==> config.mk <==
export PLATFORM = ihp-sg13g2
export DESIGN_NAME = controle_lampada
export DESIGN_NICKNAME = d
export VERILOG_FILES = /design/src/rtl/lampada_pkg.sv /design/src/rtl/contador_debounce.sv /design/src/rtl/controle_lampada.sv
export SDC_FILE = /design/constraint.sdc
export NUM_CORES = 1
export LEC_CHECK = 0
export ABC_AREA = 1
export BUFFER_PORTS_ARGS = -buffer_cell sg13g2_buf_2
export CAP_MARGIN = 15
export CORE_MARGIN = 20
export CORE_UTILIZATION = 36
export CTS_BUF_LIST = sg13g2_buf_4
export DETAILED_ROUTE_END_ITERATION = 10
export HOLD_SLACK_MARGIN = 0.12
export PLACE_DENSITY_LB_ADDON = 0.3
export SLEW_MARGIN = 0
export SYNTH_ARGS = -nofsm -noshare
export SYNTH_HDL_FRONTEND = slang
export SYNTH_SLANG_ARGS = --single-unit
==> constraint.sdc <==
create_clock -name clk -period 0.97 [get_ports clk]
set_input_delay 0.1455 -clock clk [delete_from_list [all_inputs] [get_ports clk]]
set_output_delay 0.1455 -clock clk [all_outputs]
set_load 0.01 [all_outputs]
==> src/rtl/lampada_pkg.sv <==
// Shared types for the lamp controller: FSM state encoding, default debounce length
// and the Moore lamp decode.
package lampada_pkg;

  typedef enum logic [2:0] {
    OFF_IDLE = 3'd0,
    OFF_DEB  = 3'd1,
    ON_HOLD  = 3'd2,
    ON_IDLE  = 3'd3,
    ON_DEB   = 3'd4,
    OFF_HOLD = 3'd5
  } lamp_state_t;

  localparam int DEBOUNCE_T_DEFAULT = 300;

  function automatic logic lamp_on(input lamp_state_t s);
    case (s)
      ON_HOLD, ON_IDLE, ON_DEB: lamp_on = 1'b1;
      default:                  lamp_on = 1'b0;
    endcase
  endfunction

endpackage

==> src/rtl/contador_debounce.sv <==
// Saturating debounce counter. clr forces the count to 0, or to 1 when inc is also set,
// so a new debounce window can start on the same edge that closes the old one.
module contador_debounce
  import lampada_pkg::*;
#(
  parameter int N = DEBOUNCE_T_DEFAULT,
  localparam int W = $clog2(N + 1)
) (
  input  logic         clk,
  input  logic         rst,
  input  logic         clr,
  input  logic         inc,
  output logic         done,
  output logic [W-1:0] cnt
);

  localparam logic [W-1:0] CNT_ZERO = {W{1'b0}};
  localparam logic [W-1:0] CNT_ONE  = W'(1);
  localparam logic [W-1:0] CNT_LAST = W'(N - 1);
  localparam logic [W-1:0] CNT_MAX  = W'(N);

  logic [W-1:0] cnt_r;

  // Count register: load, saturating increment or hold.
  always_ff @(posedge clk or posedge rst) begin
    if (rst) begin
      cnt_r <= CNT_ZERO;
    end else if (clr) begin
      cnt_r <= inc ? CNT_ONE : CNT_ZERO;
    end else if (inc && (cnt_r != CNT_MAX)) begin
      cnt_r <= cnt_r + CNT_ONE;
    end else begin
      cnt_r <= cnt_r;
    end
  end

  assign done = (cnt_r == CNT_LAST);
  assign cnt  = cnt_r;

endmodule

==> src/rtl/controle_lampada.sv <==
// Push-button lamp toggle with debounce and forced shutdown from the auto-shutdown timer.
// Optional macro CONTROLE_LAMPADA_SYNC_EN inserts a 2-flop synchronizer on push.
module controle_lampada
  import lampada_pkg::*;
#(
  parameter int DEBOUNCE_T = DEBOUNCE_T_DEFAULT
) (
  input  logic clk,
  input  logic rst,
  input  logic push,
  input  logic C,
  output logic L,
  output logic enable_timer
);

  localparam int CNT_W = $clog2(DEBOUNCE_T + 1);
  localparam logic [CNT_W-1:0] CNT_LAST = CNT_W'(DEBOUNCE_T - 1);

  logic             push_s;
  logic             clr_s;
  logic             inc_s;
  logic             done_s;
  logic             cnt_bad_s;
  logic [CNT_W-1:0] cnt_s;
  lamp_state_t      state_r;
  lamp_state_t      next_s;
  lamp_state_t      shut_s;
  logic             lamp_r;

`ifdef CONTROLE_LAMPADA_SYNC_EN
  logic [1:0] sync_r;

  // Two-stage synchronizer for the raw button level.
  always_ff @(posedge clk or posedge rst) begin
    if (rst) begin
      sync_r <= 2'b00;
    end else begin
      sync_r <= {sync_r[0], push};
    end
  end

  assign push_s = sync_r[1];
`else
  assign push_s = push;
`endif

  contador_debounce #(.N(DEBOUNCE_T)) u_contador (
    .clk  (clk),
    .rst  (rst),
    .clr  (clr_s),
    .inc  (inc_s),
    .done (done_s),
    .cnt  (cnt_s)
  );

  // A count past the qualification point cannot occur in a debounce state; treat it as a glitch.
  assign cnt_bad_s = (cnt_s > CNT_LAST);
  assign shut_s    = push_s ? OFF_HOLD : OFF_IDLE;

  // State register and registered lamp drive decoded from the next state.
  always_ff @(posedge clk or posedge rst) begin
    if (rst) begin
      state_r <= OFF_IDLE;
      lamp_r  <= 1'b0;
    end else begin
      state_r <= next_s;
      lamp_r  <= lamp_on(next_s);
    end
  end

  // Next-state logic; the counter is held clear except while a debounce window is open.
  always_comb begin
    next_s = OFF_IDLE;
    clr_s  = 1'b1;
    inc_s  = 1'b0;
    case (state_r)
      OFF_IDLE: begin
        if (push_s) begin
          next_s = OFF_DEB;
          inc_s  = 1'b1;
        end else begin
          next_s = OFF_IDLE;
        end
      end
      OFF_DEB: begin
        if (!push_s || cnt_bad_s) begin
          next_s = OFF_IDLE;
        end else if (done_s) begin
          next_s = ON_HOLD;
        end else begin
          next_s = OFF_DEB;
          clr_s  = 1'b0;
          inc_s  = 1'b1;
        end
      end
      ON_HOLD: begin
        if (C) begin
          next_s = shut_s;
        end else if (!push_s) begin
          next_s = ON_IDLE;
        end else begin
          next_s = ON_HOLD;
        end
      end
      ON_IDLE: begin
        if (C) begin
          next_s = shut_s;
        end else if (push_s) begin
          next_s = ON_DEB;
          inc_s  = 1'b1;
        end else begin
          next_s = ON_IDLE;
        end
      end
      ON_DEB: begin
        // Shutdown wins even on the edge that would qualify the press.
        if (C) begin
          next_s = shut_s;
        end else if (!push_s || cnt_bad_s) begin
          next_s = ON_IDLE;
        end else if (done_s) begin
          next_s = OFF_HOLD;
        end else begin
          next_s = ON_DEB;
          clr_s  = 1'b0;
          inc_s  = 1'b1;
        end
      end
      OFF_HOLD: begin
        if (!push_s) begin
          next_s = OFF_IDLE;
        end else begin
          next_s = OFF_HOLD;
        end
      end
      default: begin
        next_s = OFF_IDLE;
      end
    endcase
  end

  assign L            = lamp_r;
  assign enable_timer = lamp_r;

endmodule

==> results of run 1 <==
## cells in the final DEF (no fill, tap or decap), types with 2 or more instances in the layout
cell      Yosys  routed
nor2_1       11       9
inv_2         3       3
inv_1        14      15
nor2b_1       3       3
buf_4         1       4
nor3_2        2       3
dfrbpq_1     13      10
buf_1         1       9
o21ai_1       5       5
a21oi_1       8       8
nand3_1       2       2
dfrbpq_2      0       3
buf_2         0       5
nand2_2       6       8
nand2_1      16      14
nor3_1        3       2
nor2_2        4       6
nand2b_1      2       2
xnor2_1       5       5
## worst min-delay path: stages
cell	delay [ns]
buf_2	0.06
inv_1	0.05
a21oi_2	0.04
nand2_2	0.04
o21ai_1	0.05
## state kept, by name (all words and copies together), names as in the netlist
name,flops
u_contador.cnt,9
state_r,3
L,1
## repair_timing
item	CTS	global route
resized for setup	0	8
setup buffers	0	1
endpoints found under the setup margin	0	5
## power breakdown
part	switching, mW	internal [mW]
Clock	0.115	0.117
Combinational	0.0529	0.0362
Sequential	0.00895	0.746
## final timing paths
kind                                               end  slack (ns)  cells past startpoint
setup reg to reg                           L$_DFF_PP0_        0.05                      8
hold / removal                    state_r[2]$_DFF_PP0_        0.25                      5
hold reg to reg            u_contador.cnt[2]$_DFF_PP0_        0.34                      2
max in group asynchronous  u_contador.cnt[4]$_DFF_PP0_        0.52                      3
setup / recovery                           L$_DFF_PP0_        0.05                      8
min in group asynchronous  u_contador.cnt[2]$_DFF_PP0_        0.33                      2
## routing by layer
metal | wire [um] | global-route usage, % | up-vias | share of wire, %
Metal5 | 0 | 0 | - | 0
Metal4 | 22 | 0 | 0 | 1.0
Metal3 | 981 | 5.11 | 8 | 45
Metal2 | 1190 | 7.86 | 279 | 54
Metal1 | - | - | 364 | -
## layout make-up
type | instances | share of cell area (%)
flip-flops and latches | 13 | 39.8
clock buffers | 3 | 2.70
inverters | 18 | 6.74
clock inverters | 1 | 0.337
multi-input cells | 69 | 41.2
repair buffers | 16 | 9.21
## logic make-up (layout without fill, tap and decap cells)
| logic type | Yosys count | count (layout) | share of synthesized area, % |
|---|---|---|---|
| and+or+nand+nor | 50 | 50 | 31.1 |
| DFF | 13 | 13 | 45.1 |
| buffers and inverters | 20 | 38 | 9.25 |
| xor gates and xnor gates | 5 | 5 | 5.14 |
| AOI/OAI and AO/OA | 14 | 14 | 9.38 |
==> results.md, run 1 <==
- Final Total Pwr: 1.08 mW
- Start point of the critical path: u_contador.cnt[0]$_DFF_PP0_
- TritonCTS clock tree: done
- Antenna fix cells: 0
- Placed insts: 115
- #FFs+latches synth: 13
- Grt total ovfl: 0
- Leading area contributor after synthesis: dfrbpq_1
- Slew @ Worst Pin: 0.197 ns
- Area grow syn2layout: 14.4%
- RR Startpoint: u_contador.cnt[0]$_DFF_PP0_
- Clk slew on worst S/H paths: 0.05 ns
- Global-route wire length before repair: 3740 um
- DP Area: 0.00153 mm2
- Status: completed
- Initial antenna violation count: 0
- Max stage delay cell, worst path: dfrbpq_1
- Critical path, cell by cell: nand3_1, nor2_2, nand2_2, inv_2, nor2_2, buf_1, a21oi_1, nand2_1
- Clock Path Buffers: 2
- Fill cells: 220
- Setup crit end kind: register
- Share of cells above drive strength 1: 29.2%
- # rows: 15
- Worst EP arrival: 0.98 ns
- Tapcells: 0
- Crit path kind: register to register
- Slew margin rel.: 92.1%
- Layout Nets: 125
- Initial drt markers: 24
- Clock Latency Late Sink: 0.17 ns
- Cell area after layout: 0.00161 mm2
- Die X: 103 um
- Vias in the first global route: 690
- Via count: 651
- Top_reg_cell synth: dfrbpq_1
- Hold Fails Final Rpt: 0
- Mapped Cells: 102
- Max-slew violations: 0
- WL final: 2200 um
- # IOs: 6
- Setup WS pre-CTS: 0.0663 ns
- Pin count of the biggest net entering global routing: 9
- GRT Util Overall: 3.16%
- Routed Antenna Nets: 0
- Total Die Area: 0.0105 mm2
- Hold_ws: 0.249 ns
- Multi-input logic area: 666 um2
- Routed WL per cell: 18.3 um
- RSZ-0062 raised after global routing: true
- Period utilization: 95.2%
- CP max stage delay: 0.21 ns
- Setup TNS Final: 0 ns
- Cell Pwr Density: 667 mW/mm2
- Syn Area/Cell: 13.8 um2
- Leakage: 127 nW
- Post-Syn Area: 0.00141 mm2
- Top cells by instance count after synthesis: nand2_1 (16), inv_1 (14), dfrbpq_1 (13)
- Worst vdd ir: 0.00417 V
- Startpoint types: register
- Non-filler cells, final: 120
- DRC violations left: 0
- Setup violators final: 0
- Min-delay src: push
- Hold buffer count at CTS: 0
- CP bufs+invs: 2
- CTS Sinks: 13
- Minimum clock period: 0.923 ns
- Final Skew: 0.00385 ns
- DP HPWL: 1740 um
- GPL Wtd Cong: 0.470
- Pre-Repair DR Iteration Count: 4
- PortBufs: 5
- Clock root buffer: buf_4
- Sequential-to-total area share from yosys stat: 45.1%
- Library cells used by synthesis: 20
- Maxcap violations: 0
- Vias per cell: 5.43
- CORE AREA: 0.00354 mm2
- Worst path top cell family by delay: simple AND/OR/NAND/NOR gates
- Max Clk Rate: 1.08 GHz
- Most numerous cell on the critical path: nor2_2
- Max-fanout violation count: 0
- Initial Util: 39.9%
- Cts bufs inserted: 3
- Critical path peak fanout: 3
- Final Core Density: 45.6%
- Die H: 103 um
- Final WS setup: 0.0469 ns
- Yosys warns: 1
- Most numerous cell in the Yosys netlist: nand2_1
- Synth Net Count: 106
- Critical path required time: 1.03 ns
- Share of the synthesized area in the top cell type: 45.1%
- CTS HTree Levels: 1
- Register Area: 642 um2
- Min-Delay Path Class: input port to register
- Top cells by area, synth: dfrbpq_1 (45%), nand2_1 (8.2%), nor2_1 (5.7%)
(Power assumes the default switching activity.)
==> inputs of run 2 (changes only) <==
--- a/config.mk
+++ b/config.mk
@@ -5,14 +5,14 @@
 export SDC_FILE = /design/constraint.sdc
 export NUM_CORES = 1
 export LEC_CHECK = 0
-export ABC_AREA = 1
 export BUFFER_PORTS_ARGS = -buffer_cell sg13g2_buf_2
 export CAP_MARGIN = 15
-export CORE_MARGIN = 20
-export CORE_UTILIZATION = 36
+export CORE_AREA = 20 20 83 86
 export CTS_BUF_LIST = sg13g2_buf_4
 export DETAILED_ROUTE_END_ITERATION = 10
+export DIE_AREA = 0 0 103 106
 export HOLD_SLACK_MARGIN = 0.12
+export MAX_ROUTING_LAYER = Metal4
 export PLACE_DENSITY_LB_ADDON = 0.3
 export SLEW_MARGIN = 0
 export SYNTH_ARGS = -nofsm -noshare
==> run 2 against run 1 <==
Worst setup slack got worse by 0.098 ns. Non-clock buffer count increased by 10. Critical path depth decreased by 2. Design area decreased by 1.2%. Critical endpoint is now u_contador.cnt[3]$_DFF_PP0_. Combinational power increased to 4.6 times the previous value. The flow now finishes with violations (negative setup slack). Synthesized cell count decreased by 22%. Utilization decreased by 3.4 points.
==> results.md, run 2 <==
- Hold_ws: 0.224 ns
- #FFs+latches synth: 13
- CTS Sinks: 13
- Max Clk Rate: 0.979 GHz
- Cts bufs inserted: 3
- Global-route wire length before repair: 3270 um
- Grt total ovfl: 0
- Final Skew: 0.00174 ns
- Setup TNS Final: -0.444 ns
- Final Core Density: 42.3%
- # rows: 16
- Minimum clock period: 1.02 ns
- Leading area contributor after synthesis: dfrbpq_1
- RR Startpoint: u_contador.cnt[4]$_DFF_PP0_
- Pre-Repair DR Iteration Count: 3
- Library cells used by synthesis: 22
- Clock root buffer: buf_4
- CTS HTree Levels: 1
- Top_reg_cell synth: dfrbpq_1
- Antenna fix cells: 0
- GPL Wtd Cong: 0.576
- Seq pwr share: 59.3%
- Area grow syn2layout: 24.0%
- Share of cells above drive strength 1: 28.7%
- # IOs: 6
- Sequential-to-total area share from yosys stat: 49.5%
- Top cells by instance count after synthesis: nor2_1 (14), dfrbpq_1 (13), o21ai_1 (7)
- Setup violators final: 13
- Tapcells: 0
- Min-Delay Path Class: input port to register
- Post-Syn Area: 0.00129 mm2
- Min-delay src: C
- Worst EP arrival: 1.08 ns
- Mapped Cells: 80
- Hold Path Sink: state_r[2]$_DFF_PP0_
- RSZ-0062 raised after global routing: true
- Reg2Reg Setup Slack: -0.05 ns
- Clock Latency Late Sink: 0.17 ns
- Synth Net Count: 84
- CORE AREA: 0.00377 mm2
- WL final: 1960 um
- Slew margin rel.: 92.3%
- Logic pwr share: 25.8%
- Period utilization: 105%
- Non-filler cells, final: 108
- Maxcap violations: 0
- Initial Util: 34.1%
- Routed Antenna Nets: 0
- Die H: 106 um
- Vias in the first global route: 642
- Most frequent cells in the layout: buf_1 (15), buf_2 (10), dfrbpq_1 (8)
- Commonest non-fill, non-tap cell in the layout: buf_1
- Sw Pwr: 0.390 mW
- Status: finished with violations
- DP HPWL: 1470 um
- Clk slew on worst S/H paths: 0.05 ns
- Layout Nets: 113
- Total Die Area: 0.0109 mm2
- R2r endpoint: u_contador.cnt[3]$_DFF_PP0_
- Max-slew violations: 0
- Worst Hold Depth: 3
- TritonCTS clock tree: done
- Critical path required time: 1.03 ns
- Cell Pwr Density: 989 mW/mm2
- PortBufs: 5
- Failing checks: negative setup slack
- Clock Path Buffers: 2
- Syn Area/Cell: 16.1 um2
- Die X: 103 um
- Switching share of power: 24.7%
- Hold buffer count at CTS: 0
- Clock Power Share: 14.9%
- Critical path, cell by cell: a21o_1, a221oi_1, nand2_2, or2_1, buf_8, nor2_1
- Setup WS pre-CTS: -0.0290 ns
- DRC violations left: 0
- Worst vdd ir: 0.00662 V
- Leakage: 144 nW
- Cells on worst reg2reg path: 6
- Initial drt markers: 34
- Critical path peak fanout: 8
- Crit path kind: register to register
- Final WS setup: -0.0514 ns
- Max-fanout violation count: 0
- CP max stage delay: 0.21 ns
- Via count: 614
- Startpoint types: register
- Slew @ Worst Pin: 0.194 ns
- Placed insts: 103
- P_int: 1.19 mW
- GRT Util Overall: 3.78%
- Hold Fails Final Rpt: 0
- Routed WL per cell: 18.2 um
- Max stage delay cell, worst path: a221oi_1
- Top cells by area, synth: dfrbpq_1 (50%), nor2_1 (7.9%), xnor2_1 (5.6%)
- Initial antenna violation count: 0
- Setup crit end kind: register
- Fill cells: 236
- Yosys warns: 1
- Vias per cell: 5.69
- Share of the synthesized area in the top cell type: 49.5%
- Most numerous cell in the Yosys netlist: nor2_1
- Pin count of the biggest net entering global routing: 9
- Max FFs per register: 9
-- run 2: what timing repair did --
item,in CTS,in global routing
endpoints found under the setup margin,11,13
setup buffers,1,0
resized for setup,13,3
pin swaps,11,5
-- run 2: worst max-delay path: cells and delay by family (launching register included) --
family,cells,cell delay [ns]
simple gates,3,0.29
buf+inv,1,0.10
compound gates,2,0.32
flops,1,0.20
-- run 2: cell type report --
class	instances	area [um2]	area share [%]
timing repair buffer	26	223	14.0
sequential	13	646	40.5
clock inverter	1	5.44	0.341
clock buffer	3	43.5	2.73
inverter	5	27.2	1.71
multi-input combinational	60	650	40.7
-- run 2: how the worst max path moves through the flow --
stage / from / end / slack [ns]
6_report: u_contador.cnt[4]$_DFF_PP0_ / u_contador.cnt[3]$_DFF_PP0_ / -0.05
5_1_grt: u_contador.cnt[3]$_DFF_PP0_ / u_contador.cnt[8]$_DFF_PP0_ / -0.11
4_1_cts: u_contador.cnt[4]$_DFF_PP0_ / u_contador.cnt[3]$_DFF_PP0_ / -0.04
3_5_place_dp: u_contador.cnt[2]$_DFF_PP0_ / u_contador.cnt[7]$_DFF_PP0_ / -0.03
3_3_place_gp: u_contador.cnt[4]$_DFF_PP0_ / state_r[0]$_DFF_PP0_ / -0.03
2_1_floorplan: u_contador.cnt[2]$_DFF_PP0_ / u_contador.cnt[0]$_DFF_PP0_ / -0.15
-- run 2: routing by layer --
| layer | wire length (um) | vias to the layer above | track usage (%) | part of all wire (%) |
|---|---|---|---|---|
| Metal4 | 0 | 0 | 0 | 0 |
| Metal1 | - | 338 | - | - |
| Metal5 | 0 | - | - | 0 |
| Metal2 | 1050 | 276 | 6.80 | 53 |
| Metal3 | 911 | 0 | 4.31 | 46 |
-- run 2: stage by stage --
| stage | total power [mW] | instance area, um2 |
|---|---|---|
| CTS | 1.58 | 1580 |
| detailed placement | 1.32 | 1480 |
| floorplan | 1.19 | 1290 |
| global route | 1.65 | 1590 |
| finish | 1.58 | 1590 |
| global placement | 1.32 | 1480 |
-- run 2: cells by family after synthesis --
group,count (synthesis),share of synthesized area (%)
DFF,13,49.5
and+or+nand+nor,34,22.3
buffers and inverters,7,3.81
muxes,2,2.82
xor gates and xnor gates,8,9.03
AOI/OAI and AO/OA,16,12.6
-- run 2: power groups by stage --
stage / registers [mW] / logic, mW / clock network (mW)
3_3_place_gp: 0.942 / 0.382 / 0
5_1_grt: 0.945 / 0.447 / 0.259
4_1_cts: 0.935 / 0.407 / 0.239
2_1_floorplan: 0.937 / 0.250 / 0
6_report: 0.936 / 0.406 / 0.235
3_5_place_dp: 0.945 / 0.375 / 0
